### config.mk
export PLATFORM = asap7
export DESIGN_NAME = microwave_timer
export DESIGN_NICKNAME = d
export VERILOG_FILES = /design/src/rtl/microwave_timer.sv
export SDC_FILE = /design/constraint.sdc
export NUM_CORES = 1
export LEC_CHECK = 0
export ABC_AREA = 1
export BUFFER_PORTS_ARGS = -buffer_cell BUFx2_ASAP7_75t_R
export CORE_ASPECT_RATIO = 1.2
export CORE_MARGIN = 1
export CORE_UTILIZATION = 59
export CORNER = TC
export DETAILED_ROUTE_END_ITERATION = 16
export GPL_ROUTABILITY_DRIVEN = 0
export MAX_ROUTING_LAYER = M5
export PLACE_DENSITY = 0.78
export REMOVE_ABC_BUFFERS = 1
export SLEW_MARGIN = 20
export SYNTH_ARGS = -nofsm -noshare
export SYNTH_HDL_FRONTEND = slang
export SYNTH_SLANG_ARGS = --single-unit
### constraint.sdc
# times in ps, capacitances in fF
create_clock -name clk -period 850 [get_ports clk]
set_clock_uncertainty 15 [all_clocks]
set_input_delay 0 -clock clk [delete_from_list [all_inputs] [get_ports clk]]
set_output_delay 0 -clock clk [all_outputs]
set_load 2 [all_outputs]
### src/rtl/microwave_timer.sv
// BCD MM:SS countdown timer for the microwave controller: keyed entry while idle,
// one-second countdown while the magnetron runs. Optional end-of-cook beep under MICROWAVE_BEEP_EN.
module microwave_timer #(
    parameter int unsigned TICKS_PER_SEC = 100
`ifdef MICROWAVE_BEEP_EN
    ,
    parameter int unsigned BEEP_SECONDS  = 3
`endif
) (
    input  logic       clk,
    input  logic       reset,
    input  logic       clear,
    input  logic       enable,
    input  logic       key_valid,
    input  logic [3:0] key_digit,
    output logic [3:0] min_tens,
    output logic [3:0] min_ones,
    output logic [3:0] sec_tens,
    output logic [3:0] sec_ones,
    output logic       timer_done
`ifdef MICROWAVE_BEEP_EN
    ,
    output logic       beep
`endif
);

    localparam int unsigned PW = (TICKS_PER_SEC > 1) ? $clog2(TICKS_PER_SEC) : 1;
    localparam logic [PW-1:0] PRESC_LAST = PW'(TICKS_PER_SEC - 1);

    logic [3:0]    min_tens_q, min_tens_d;
    logic [3:0]    min_ones_q, min_ones_d;
    logic [3:0]    sec_tens_q, sec_tens_d;
    logic [3:0]    sec_ones_q, sec_ones_d;
    logic [PW-1:0] presc_q, presc_d;

    logic       key_accept;
    logic       run;
    logic       tick;
    logic       borrow_so, borrow_st, borrow_mo;
    logic [3:0] dec_mt, dec_mo, dec_st, dec_so;

    assign min_tens   = min_tens_q;
    assign min_ones   = min_ones_q;
    assign sec_tens   = sec_tens_q;
    assign sec_ones   = sec_ones_q;
    assign timer_done = (min_tens_q == 4'd0) && (min_ones_q == 4'd0) &&
                        (sec_tens_q == 4'd0) && (sec_ones_q == 4'd0);

    assign key_accept = key_valid && !enable && !clear && (key_digit <= 4'd9);
    // Gating on timer_done guarantees no tick is ever issued at 00:00.
    assign run        = enable && !timer_done;
    assign tick       = run && (presc_q == PRESC_LAST);

    // BCD decrement with borrow; sec_tens values 6-9 simply count down like any digit.
    always_comb begin
        borrow_so = (sec_ones_q == 4'd0);
        dec_so    = borrow_so ? 4'd9 : sec_ones_q - 4'd1;
        borrow_st = 1'b0;
        dec_st    = sec_tens_q;
        borrow_mo = 1'b0;
        dec_mo    = min_ones_q;
        dec_mt    = min_tens_q;
        if (borrow_so) begin
            borrow_st = (sec_tens_q == 4'd0);
            dec_st    = borrow_st ? 4'd5 : sec_tens_q - 4'd1;
        end
        if (borrow_st) begin
            borrow_mo = (min_ones_q == 4'd0);
            dec_mo    = borrow_mo ? 4'd9 : min_ones_q - 4'd1;
        end
        if (borrow_mo) begin
            dec_mt = min_tens_q - 4'd1;
        end
    end

    always_comb begin
        min_tens_d = min_tens_q;
        min_ones_d = min_ones_q;
        sec_tens_d = sec_tens_q;
        sec_ones_d = sec_ones_q;
        presc_d    = presc_q;
        if (clear) begin
            min_tens_d = 4'd0;
            min_ones_d = 4'd0;
            sec_tens_d = 4'd0;
            sec_ones_d = 4'd0;
            presc_d    = '0;
        end else if (key_accept) begin
            min_tens_d = min_ones_q;
            min_ones_d = sec_tens_q;
            sec_tens_d = sec_ones_q;
            sec_ones_d = key_digit;
        end else if (run) begin
            presc_d = tick ? '0 : presc_q + 1'b1;
            if (tick) begin
                min_tens_d = dec_mt;
                min_ones_d = dec_mo;
                sec_tens_d = dec_st;
                sec_ones_d = dec_so;
            end
        end
    end

    always_ff @(posedge clk or posedge reset) begin
        if (reset) begin
            min_tens_q <= 4'd0;
            min_ones_q <= 4'd0;
            sec_tens_q <= 4'd0;
            sec_ones_q <= 4'd0;
            presc_q    <= '0;
        end else begin
            min_tens_q <= min_tens_d;
            min_ones_q <= min_ones_d;
            sec_tens_q <= sec_tens_d;
            sec_ones_q <= sec_ones_d;
            presc_q    <= presc_d;
        end
    end

`ifdef MICROWAVE_BEEP_EN
    localparam int unsigned BEEP_CYCLES = BEEP_SECONDS * TICKS_PER_SEC;
    localparam int unsigned BW = $clog2(BEEP_CYCLES + 1);

    logic [BW-1:0] beep_cnt_q, beep_cnt_d;
    logic          dec_zero;

    assign dec_zero = (dec_mt == 4'd0) && (dec_mo == 4'd0) &&
                      (dec_st == 4'd0) && (dec_so == 4'd0);
    assign beep     = (beep_cnt_q != '0);

    // Only a tick landing on 00:00 starts the beep; clear/reset reaching zero stays silent.
    always_comb begin
        beep_cnt_d = beep_cnt_q;
        if (clear || key_accept) begin
            beep_cnt_d = '0;
        end else if (tick && dec_zero) begin
            beep_cnt_d = BW'(BEEP_CYCLES);
        end else if (beep_cnt_q != '0) begin
            beep_cnt_d = beep_cnt_q - 1'b1;
        end
    end

    always_ff @(posedge clk or posedge reset) begin
        if (reset) begin
            beep_cnt_q <= '0;
        end else begin
            beep_cnt_q <= beep_cnt_d;
        end
    end
`endif

endmodule

[After elaboration in Yosys (flattened, before gate mapping)]
Cells that the tools add are included.
Operators by class
  add/sub/neg operators: 5
  order comparisons: 1
  eq/ne operators: 2
  muxes and demuxes: 28
  reduce and logical (&&, ||, !) cells: 26
Operator list (count)
  $mux W4: 22
  $mux W7: 4
  $logic_not A4 Y1: 4
  $sub A4 B1 Y4 const B: 4
  $reduce_bool A3 Y1: 5
  $reduce_and A3 Y1: 3
  $logic_and A1 B1 Y1: 8
  $add A7 B1 Y7 const B: 1
  $eq A7 B7 Y1 const B: 1
  $le A4 B4 Y1 const B: 1
  $reduce_and A2 Y1: 2
  $logic_not A1 Y1: 3
  $mux W1: 2
  $ne A2 B2 Y1 const B: 1
  $reduce_bool A2 Y1: 1
Storage, ports and cells
  register bits after elaboration: 23
  output and inout port bits: 17
  word-level logic and storage cells: 67

[Logic depth before layout (Yosys ltp)]
Gate-level depths: netlist (run 1).
  word-level depth: 11
  gate-level depth with buffers: 9
  gate-level depth less buffers: 8

[Worst setup path after synthesis (run 1)]
No wires, ideal clock.
  kind: reg2reg
  start point: register sec_tens_q[0] (netlist: sec_tens[0])
  end point: register sec_ones_q[0] (netlist: sec_ones[0])
  library setup time: 26.5 ps
  arrival: 287.6 ps
  path slack: 520.9 ps
  cell stages (with the launch flop): 9
  buffers on the path: 1
  period minus slack after synthesis: 329.1 ps
  cell sequence: DFFASRHQNx1 NAND2x2 NOR2x2 NAND2x2 NOR2x2 AOI21x1 AOI21x1 BUFx6f AOI21x1
On the way
  longest elaborated chain between the ends: 8
Ends and longest elaborated chain
  start: declaration: line 32  | logic [3:0] sec_tens_q, sec_tens_d;
  start signal: assignment: line 114  | sec_tens_q <= sec_tens_d;
  $logic_not A4 Y1 (*): line 47  | (sec_tens_q == 4'd0) && (sec_ones_q == 4'd0);
  $logic_and A1 B1 Y1 (*): line 46  | assign timer_done = (min_tens_q == 4'd0) && (min_ones_q == 4'd0) &&
  $logic_and A1 B1 Y1 (*): line 47
  $logic_not A1 Y1 (*): line 51  | assign run = enable && !timer_done;
  $logic_and A1 B1 Y1 (*): line 51
  $logic_and A1 B1 Y1: line 52  | assign tick = run && (presc_q == PRESC_LAST);
  $reduce_bool A3 Y1 (no line)
  $reduce_and A2 Y1 (no line) (*)
  end signal: assignment: line 115  | sec_ones_q <= sec_ones_d;
  end: declaration: line 33  | logic [3:0] sec_ones_q, sec_ones_d;
Every way passes the cells marked *; elsewhere a longest branch is shown, timed or not.
A chain may end at the register's enable or synchronous reset.

[Worst setup path in the final report (run 1)]
  start point: register min_tens_q[0] (netlist: min_tens[0])
  end point: register sec_ones_q[0] (netlist: sec_ones[0])
On the way
  longest elaborated chain between the ends: 9
Ends and longest elaborated chain
  start: declaration: line 30  | logic [3:0] min_tens_q, min_tens_d;
  start signal: assignment: line 112  | min_tens_q <= min_tens_d;
  $logic_not A4 Y1 (*): line 46
  $logic_and A1 B1 Y1 (*) (2 in a row): line 46
  $logic_and A1 B1 Y1 (*): line 47
  $logic_not A1 Y1 (*): line 51
  $logic_and A1 B1 Y1 (*): line 51
  $logic_and A1 B1 Y1: line 52
  $reduce_bool A3 Y1 (no line)
  $reduce_and A2 Y1 (no line) (*)
Marks and branches as above.

==> results.json, run 1 <==
{
  "outcome": "complete, no violations",
  "worst_ep_required_time_ps": 867,
  "boundaryPins": 26,
  "cts-root-buf": "BUFx2",
  "avgSynthCellArea_um2": 0.133,
  "power_density_mw_per_mm2": 4210,
  "cp_common_cell": "AOI21x1",
  "yosysTopAreaCellShare_pct": 31.7,
  "yosysWarnings": 1,
  "wl_m2_um": 192,
  "crit_start": "min_tens[0]",
  "grt_first_pass_wirelength_um": 860,
  "port-buffer-count": 25,
  "start_util_pct": 61.3,
  "clk_latency_ps": 48,
  "setup_violations": 0,
  "synth_seq_cells": 23,
  "layout_common_cells": "BUFx2, OAI21x1, INVx1",
  "cts-htree-levels": 1,
  "layout_min_cycle_time_ps": 396,
  "worst_slew_pin_slew_ps": 196,
  "period_share_pct": 46.6,
  "seq_area_frac_synth_pct": 31.7,
  "r2r_setup_slack_ps": 454,
  "yosysUniqueCellTypes": 31,
  "post_cts_resized": 0,
  "track_usage_pct": 11.4,
  "cts_made_buffers": 3,
  "cp_slowest_cell": "AOI21x1",
  "rsz0062_at_grt": "no",
  "first_global_vias": 1926,
  "drive_gt1_share_pct": 31.0,
  "path_max_fanout": 16,
  "core_um2": 44.9,
  "vias": 1988,
  "cts_tree": "built",
  "nNetsFinal": 284,
  "p_leak_nw": 21.7,
  "clk_path_buf_depth": 2,
  "grt_max_degree": 24,
  "path_buf_inv": 2,
  "die_h_um": 9.48,
  "max-vdd-ir-drop_v": 0.000807,
  "drtPass1Iterations": 4,
  "synth_area_leaders": "DFFASRHQNx1, OAI21x1, AOI21x1",
  "cts_sinks": 23,
  "diodes": 0,
  "fmax_mhz": 2530,
  "cap_viol_max_count": 0,
  "ant_nets": 0,
  "timing.final.max_slew_violations": 0,
  "rr_worst_depth": 8,
  "path_delay_family": "compound AO/OA/AOI/OAI gates",
  "worstReg2RegEnd": "sec_ones[0]",
  "startpoint_type": "flip-flop",
  "endpoint_kind": "flip-flop",
  "fillCellCount": 246,
  "wl_m4_um": 39,
  "hold_viol": 0,
  "layout_commonest_cell": "BUFx2",
  "drc": 0,
  "wl_per_cell_um": 1.56,
  "yosysTopAreaCell": "DFFASRHQNx1",
  "area.growth.synth_to_final_pct": 20.6,
  "hold_class": "input pin to flip-flop",
  "vias_per_cell": 6.06,
  "hpwl_um": 402,
  "worstPathCellList": "INVx2 -> OR3x1 -> NOR2x1 -> AOI21x1 -> AOI21x1 -> NOR2x1 -> BUFx2 -> AOI21x1",
  "cp.depth": 8,
  "cpPeakStageDelay_ps": 91,
  "finalSetupTns_ps": 0,
  "rows": 27,
  "async_reset_ff_share_pct": 100,
  "instances_no_fill": 328,
  "placed_cells": 304,
  "crit_type": "flip-flop to flip-flop",
  "crit_path_end": "sec_ones[0]",
  "globalRouteOverflowTotal": 0,
  "netlist_instances": 207,
  "maxSlewHeadroom_pct": 38.7,
  "drt_iter0_drc": 30,
  "die_x_um": 8.23,
  "drt_wl_total_um": 512,
  "m3WireLength_um": 268,
  "arrival_ps": 413,
  "r2r_start": "min_tens[0]",
  "clkTransAtPathRegs_ps": 38,
  "synthFlopType": "DFFASRHQNx1",
  "dieArea_um2": 78.0,
  "syn_area_um2": 27.5
}
layout make-up:
cell class	count	area (um^2)	area share (%)
Tie cell	23	1.01	3.03
Inverter	30	1.44	4.35
Clock buffer	4	0.292	0.880
Sequential cell	23	8.72	26.3
Tap cell	54	1.57	4.75
Timing Repair Buffer	45	3.28	9.89
Multi-Input combinational cell	149	16.8	50.8
tightest hold or removal path: cells and delay by family:
family,cells,cell delay [ps]
buf+inv,2,34
compound gates,1,16
simple gates,2,36
sequential cells by signal (all words and copies together), names as in the netlist:
| name | cells |
|---|---|
| sec_ones | 4 |
| min_ones | 4 |
| sec_tens | 4 |
| min_tens | 4 |
| presc_q | 7 |
cells in the mapped netlist (2+ instances only):
cell,number
OAI21x1,26
INVx1,24
DFFASRHQNx1,23
NAND2x1,23
NOR2x1,20
AOI21x1,19
AO21x1,8
NAND2x2,7
XOR2x2,7
OAI22x1,6
AND2x2,5
INVx2,4
NOR2x2,4
OR3x1,4
AND3x1,3
AOI22x1,3
NAND3x1,3
AOI211x1,2
BUFx6f,2
OA21x2,2
XNOR2x2,2
logic make-up after synthesis:
| logic type | after synthesis | share of synthesized area [%] |
|---|---|---|
| other | 1 | 0.159 |
| buffers and inverters | 34 | 6.89 |
| AO/OA/AOI/OAI | 68 | 29.5 |
| flip-flops | 23 | 31.7 |
| AND/OR/NAND/NOR | 72 | 26.5 |
| XOR/XNOR | 9 | 5.25 |
repair_timing:
item / CTS / global route
setup buffers: 0 / 0
hold endpoints to repair: 43 / 0
hold buffers: 20 / 0
power by group:
group | total, mW | internal, mW | switching [mW]
clock | 0.0142 | 0.00482 | 0.00936
sequential | 0.0436 | 0.0338 | 0.00980
combinational | 0.0817 | 0.0340 | 0.0477
per-stage QoR:
| step | setup WS [ps] | util, % | power [mW] | area, um^2 | hold WS, ps |
|---|---|---|---|---|---|
| floorplan | 501 | - | 0.110 | 28.0 | -6.00 |
| global placement | 461 | 70.0 | 0.124 | 31.4 | 29.7 |
| detailed placement | 454 | 70.0 | 0.124 | 31.4 | 28.8 |
| CTS | 457 | 73.9 | 0.140 | 33.2 | 0.0508 |
| global route | 438 | 73.9 | 0.146 | 33.2 | 1.09 |
| finish | 454 | 73.9 | 0.139 | 33.2 | 1.04 |
metal layers:
| layer | vias up | share of wire [%] | GRT usage (%) |
|---|---|---|---|
| M1 | 791 | - | - |
| M2 | 1091 | 38 | 19.5 |
| M3 | 94 | 52 | 18.6 |
| M4 | 12 | 7.6 | 1.71 |
| M5 | 0 | 2.3 | 2.24 |
| M6 | 0 | 0 | - |
| M7 | - | 0 | - |
how the worst min path moves through the flow:
stage	start	endpoint	cells past startpoint
floorplan	clear	presc_q[1]	2
global placement	key_digit[1]	sec_ones[1]	4
detailed placement	key_digit[1]	sec_ones[1]	4
CTS	enable	min_tens[3]	5
global route	enable	min_tens[2]	5
finish	enable	min_tens[3]	5
(Power assumes the default switching activity.)
==> inputs of run 2 (changes only) <==
- CORE_UTILIZATION: 59 -> 53
- PLACE_DENSITY: 0.78 -> 0.74
- clock period: 850 -> 320 ps (I/O delays scaled with it)
==> run 2 against run 1 <==
Against the previous run:
- maximum frequency up 30%
- sequential power grew to 2.5 times the previous value
- non-clock buffer count rose by 10
- combinational power grew to 2.9 times the previous value
- global-route usage shrank 0.70 points
- power rose to 2.8 times the previous value
- core utilization fell by 4.5 points
- flip-flop and latch count unchanged
- register-to-register slack worse by 440 ps
- clock-buffer cell count unchanged
- critical path type unchanged
==> results.json, run 2 (same netlist as run 1, synthesis figures left out) <==
{
  "grt_max_degree": 24,
  "outcome": "complete, no violations",
  "clkTransAtPathRegs_ps": 39,
  "path_max_fanout": 6,
  "first_global_vias": 2011,
  "grt_first_pass_wirelength_um": 898,
  "seqPwrFrac_pct": 27.7,
  "core_um2": 49.4,
  "die_h_um": 9.89,
  "endpoint_kind": "flip-flop",
  "switching_share_pct": 46.2,
  "setup_violations": 0,
  "power.switching_uw": 181,
  "placed_area_um2": 32.5,
  "area.growth.synth_to_final_pct": 24.7,
  "vias": 2030,
  "holdWs_ps": 3.70,
  "arrival_ps": 323,
  "path_buf_inv": 2,
  "fillCellCount": 283,
  "dieArea_um2": 84.8,
  "post_cts_resized": 0,
  "worst_slew_pin_slew_ps": 205,
  "boundaryPins": 26,
  "max-vdd-ir-drop_v": 0.00255,
  "clk_latency_ps": 50,
  "cts_made_buffers": 3,
  "layout_common_cells": "BUFx2, OAI21x1, INVx1",
  "cts_tree": "built",
  "hpwl_um": 416,
  "vias_per_cell": 5.97,
  "cts_sinks": 23,
  "setup_slack_ps": 16.2,
  "drt_iter0_drc": 20,
  "timing.final.max_slew_violations": 0,
  "port-buffer-count": 25,
  "start_util_pct": 55.7,
  "period_share_pct": 94.9,
  "cts_setup_buffers": 0,
  "utilization_pct": 69.4,
  "cp_slowest_cell": "DFFASRHQNx1",
  "track_usage_pct": 10.7,
  "cts-root-buf": "BUFx2",
  "layout_commonest_cell": "BUFx2",
  "path_delay_family": "simple AND/OR/NAND/NOR gates",
  "power_density_mw_per_mm2": 11500,
  "drc": 0,
  "dp_worst_setup_slack_ps": 19.7,
  "worstPathCellList": "INVx2 -> OR3x1 -> NOR2x1 -> INVx1 -> OAI21x1 -> OR2x2 -> AND3x1",
  "wl_per_cell_um": 1.56,
  "clk_path_buf_depth": 2,
  "globalRouteOverflowTotal": 0,
  "regMostFlops": "presc_q",
  "diodes": 0,
  "wl_m2_um": 185,
  "nNetsFinal": 294,
  "wl_m4_um": 32,
  "largest_register_ffs": 7,
  "drtPass1Iterations": 4,
  "cpPeakStageDelay_ps": 77,
  "ant_nets": 0,
  "drive_gt1_share_pct": 33.5,
  "clkPwrFrac_pct": 12.6,
  "crit_type": "flip-flop to flip-flop",
  "m3WireLength_um": 302,
  "fmax_mhz": 3290,
  "final_area_um2": 34.3,
  "cap_viol_max_count": 0,
  "internal-power_uw": 211,
  "cts-htree-levels": 1,
  "drt_wl_total_um": 531,
  "p_leak_nw": 23.4,
  "maxSlewHeadroom_pct": 35.9,
  "comb_power_share_pct": 59.8,
  "rsz0062_at_grt": "no",
  "startpoint_type": "flip-flop",
  "layout_min_cycle_time_ps": 304,
  "die_x_um": 8.58,
  "hold_viol": 0,
  "rows": 28,
  "hold_class": "input pin to flip-flop",
  "worst_ep_required_time_ps": 339
}
==> run 2: cell types whose count changed in the layout (fill, tap and decap cells not counted) <==
cell	change
BUFx3	+10
BUFx2	-2
BUFx10	+1
BUFx6f	+1
==> run 2: path summary, 6_finish.rpt <==
kind / startpoint / end / slack [ps] / cells past startpoint
max: min_tens[0] / presc_q[0] / 16 / 7
min reg2reg: presc_q[1] / presc_q[1] / 42 / 1
max reg2reg: min_tens[0] / presc_q[0] / 16 / 7
min in group asynchronous: reset / sec_tens[1] / 15 / 4
max in group asynchronous: reset / min_ones[3] / 238 / 4
min: key_valid / sec_ones[3] / 4 / 5
==> run 2: power by group through the flow <==
stage / sequential (mW) / combinational (mW) / clock [mW]
after floorplan: 0.115 / 0.176 / 0
after global placement: 0.111 / 0.229 / 0
after detailed placement: 0.111 / 0.230 / 0
after CTS: 0.109 / 0.236 / 0.0504
after global routing: 0.111 / 0.245 / 0.0516
final: 0.109 / 0.235 / 0.0493
==> run 2: through the flow <==
step | total power, mW | cells | TNS (ps)
2_1_floorplan | 0.291 | 225 | -254
3_3_place_gp | 0.340 | 317 | 0
3_5_place_dp | 0.342 | 317 | 0
4_1_cts | 0.395 | 340 | 0
5_1_grt | 0.408 | 340 | 0
6_report | 0.393 | 340 | 0
==> run 2: repair_timing <==
item | in CTS | in global routing
hold buffers | 19 | 0
endpoints found under the hold margin | 43 | 0
setup endpoints to repair | 0 | 0
==> run 2: cell type report <==
cell class / count / area, um^2 / area share, %
tie: 23 / 1.01 / 2.93
tap: 56 / 1.63 / 4.76
inverter: 30 / 1.44 / 4.21
sequential: 23 / 8.72 / 25.4
multi-input combinational: 149 / 16.8 / 49.1
clock buffer: 4 / 0.423 / 1.23
timing repair buffer: 55 / 4.23 / 12.3
==> run 2: tightest hold or removal path: stages <==
cell and delay, ps:
BUFx2 14, AND3x4 29, AO21x1 18, AO21x1 15
OAI21x1 10
==> run 2: metal layers <==
layer  GRT usage, %  up-vias  share of wire [%]
M1                -      811                  -
M2             16.7     1119                 35
M3             19.1       86                 57
M4             1.33       14                6.0
M5             2.01        0                1.9
M6                -        0                  0
M7                -        -                  0
==> inputs of run 3 (changes only) <==
- CORE_MARGIN: 1 -> 0.5
- HOLD_SLACK_MARGIN: unset -> 12.0
==> run 3 against run 2 <==
Against the previous run:
- setup slack worse by 6.3 ps
- sequential power about the same
- combinational power increased by 6%
- die area shrank 21%
- cell count is 5.0% higher
- clock-buffer cell count unchanged
- clock power shrank 21%
- first-iteration DRC count rose by 30%
- sequential share of layout area is 0.79 points lower
- register-to-register slack got worse by 6 ps
- flip-flop and latch count is the same
- critical path type unchanged
==> results.json, run 3 (same netlist as run 1, synthesis figures left out) <==
{
  "ant_nets": 0,
  "largest_register_ffs": 7,
  "comb_power_share_pct": 63.1,
  "wl_per_cell_um": 1.45,
  "internal-power_uw": 211,
  "cap_viol_max_count": 0,
  "worst_slew_pin_slew_ps": 200,
  "drive_gt1_share_pct": 36.8,
  "startpoint_type": "flip-flop",
  "arrival_ps": 329,
  "die_h_um": 8.89,
  "clk_path_buf_depth": 2,
  "drc": 0,
  "hpwl_um": 407,
  "track_usage_pct": 13.6,
  "cts-root-buf": "BUFx2",
  "grt_first_pass_wirelength_um": 881,
  "boundaryPins": 26,
  "rsz0062_at_grt": "yes",
  "port-buffer-count": 25,
  "crit_type": "flip-flop to flip-flop",
  "r2r_start": "min_tens[1]",
  "fillCellCount": 291,
  "power_density_mw_per_mm2": 11100,
  "start_util_pct": 53.7,
  "placed_cells": 325,
  "drtPass1Iterations": 3,
  "worstReg2RegEnd": "presc_q[0]",
  "post_cts_resized": 0,
  "layout_min_cycle_time_ps": 310,
  "hold_class": "input pin to asynchronous set/reset pin",
  "holdWs_ps": 13.7,
  "instances_no_fill": 357,
  "core_um2": 51.2,
  "rr_worst_depth": 8,
  "cts-htree-levels": 1,
  "cts_tree": "built",
  "finalSetupTns_ps": 0,
  "diodes": 0,
  "nNetsFinal": 309,
  "p_leak_nw": 24.5,
  "finalPower_uw": 394,
  "regMostFlops": "presc_q",
  "fmax_mhz": 3220,
  "switching_share_pct": 46.4,
  "die_x_um": 7.58,
  "rows": 29,
  "outcome": "complete, no violations",
  "drt_iter0_drc": 26,
  "setup_violations": 0,
  "seqPwrFrac_pct": 27.1,
  "clk_latency_ps": 50,
  "utilization_pct": 69.2,
  "clkPwrFrac_pct": 9.8,
  "cts_sinks": 23,
  "drt_wl_total_um": 519,
  "cts_made_buffers": 3,
  "first_global_vias": 2062,
  "vias_per_cell": 5.80,
  "timing.final.max_slew_violations": 0,
  "clkTransAtPathRegs_ps": 41,
  "maxSlewHeadroom_pct": 37.6,
  "layout_commonest_cell": "BUFx2",
  "area.growth.synth_to_final_pct": 28.7,
  "max-vdd-ir-drop_v": 0.00245,
  "power.switching_uw": 183,
  "endpoint_kind": "flip-flop",
  "r2r_setup_slack_ps": 10,
  "register_area_um2": 8.72,
  "vias": 2069,
  "worst_ep_required_time_ps": 338,
  "layout_common_cells": "BUFx2, OAI21x1, INVx1",
  "path_max_fanout": 6,
  "dieArea_um2": 67.3,
  "hold_viol": 0,
  "grt_max_degree": 24,
  "period_share_pct": 96.9,
  "multi_input_area_um2": 16.8,
  "globalRouteOverflowTotal": 0
}
[run 3: area by class of cell]
class / count / area share [%]
Sequential cell: 23 / 24.6
Inverter: 30 / 4.08
Tie cell: 23 / 2.84
Multi-Input combinational cell: 149 / 47.6
Timing Repair Buffer: 70 / 15.2
Tap cell: 58 / 4.78
Clock buffer: 4 / 0.824
[run 3: worst max-delay path by stage]
stage,cells past startpoint,to,slack (ps),start
global route,9,min_tens[3],-1,min_ones[1]
CTS,9,min_tens[3],10,min_ones[1]
floorplan,7,sec_ones[0],-29,min_tens[0]
finish,8,presc_q[0],10,min_tens[1]
global placement,9,min_tens[3],21,min_ones[1]
detailed placement,9,min_tens[3],15,min_ones[1]
[run 3: what timing repair did]
item                                    CTS  global route
endpoints found under the setup margin    0             2
hold buffers                             25             0
setup buffers                             0             3
hold endpoints to repair                 46             0
[run 3: critical path: stages (launching register included)]
cell,delay [ps]
DFFASRHQNx1,72
INVx2,15
OR3x1,35
NOR2x1,23
INVx1,23
OAI21x1,36
OR2x2,32
AND3x1,24
BUFx2,18
[run 3: per-layer routing]
| layer | wire length (um) | track usage [%] |
|---|---|---|
| M3 | 293 | 24.8 |
| M6 | 0 | - |
| M4 | 30 | 1.43 |
| M7 | 0 | - |
| M2 | 185 | 21.7 |
| M5 | 10 | 2.22 |
[run 3: power groups by stage]
stage	combinational, mW	clock [mW]	sequential, mW
global placement	0.237	0	0.109
CTS	0.246	0.0400	0.107
global route	0.260	0.0421	0.108
floorplan	0.176	0	0.115
finish	0.248	0.0388	0.107
detailed placement	0.237	0	0.110
[run 3: through the flow]
stage          instance area (um^2)  setup slack (ps)
2_1_floorplan                  28.0             -29.4
3_3_place_gp                   33.0              21.2
3_5_place_dp                   33.0              14.7
4_1_cts                        35.1              9.62
5_1_grt                        35.4             -1.41
6_report                       35.4              9.87
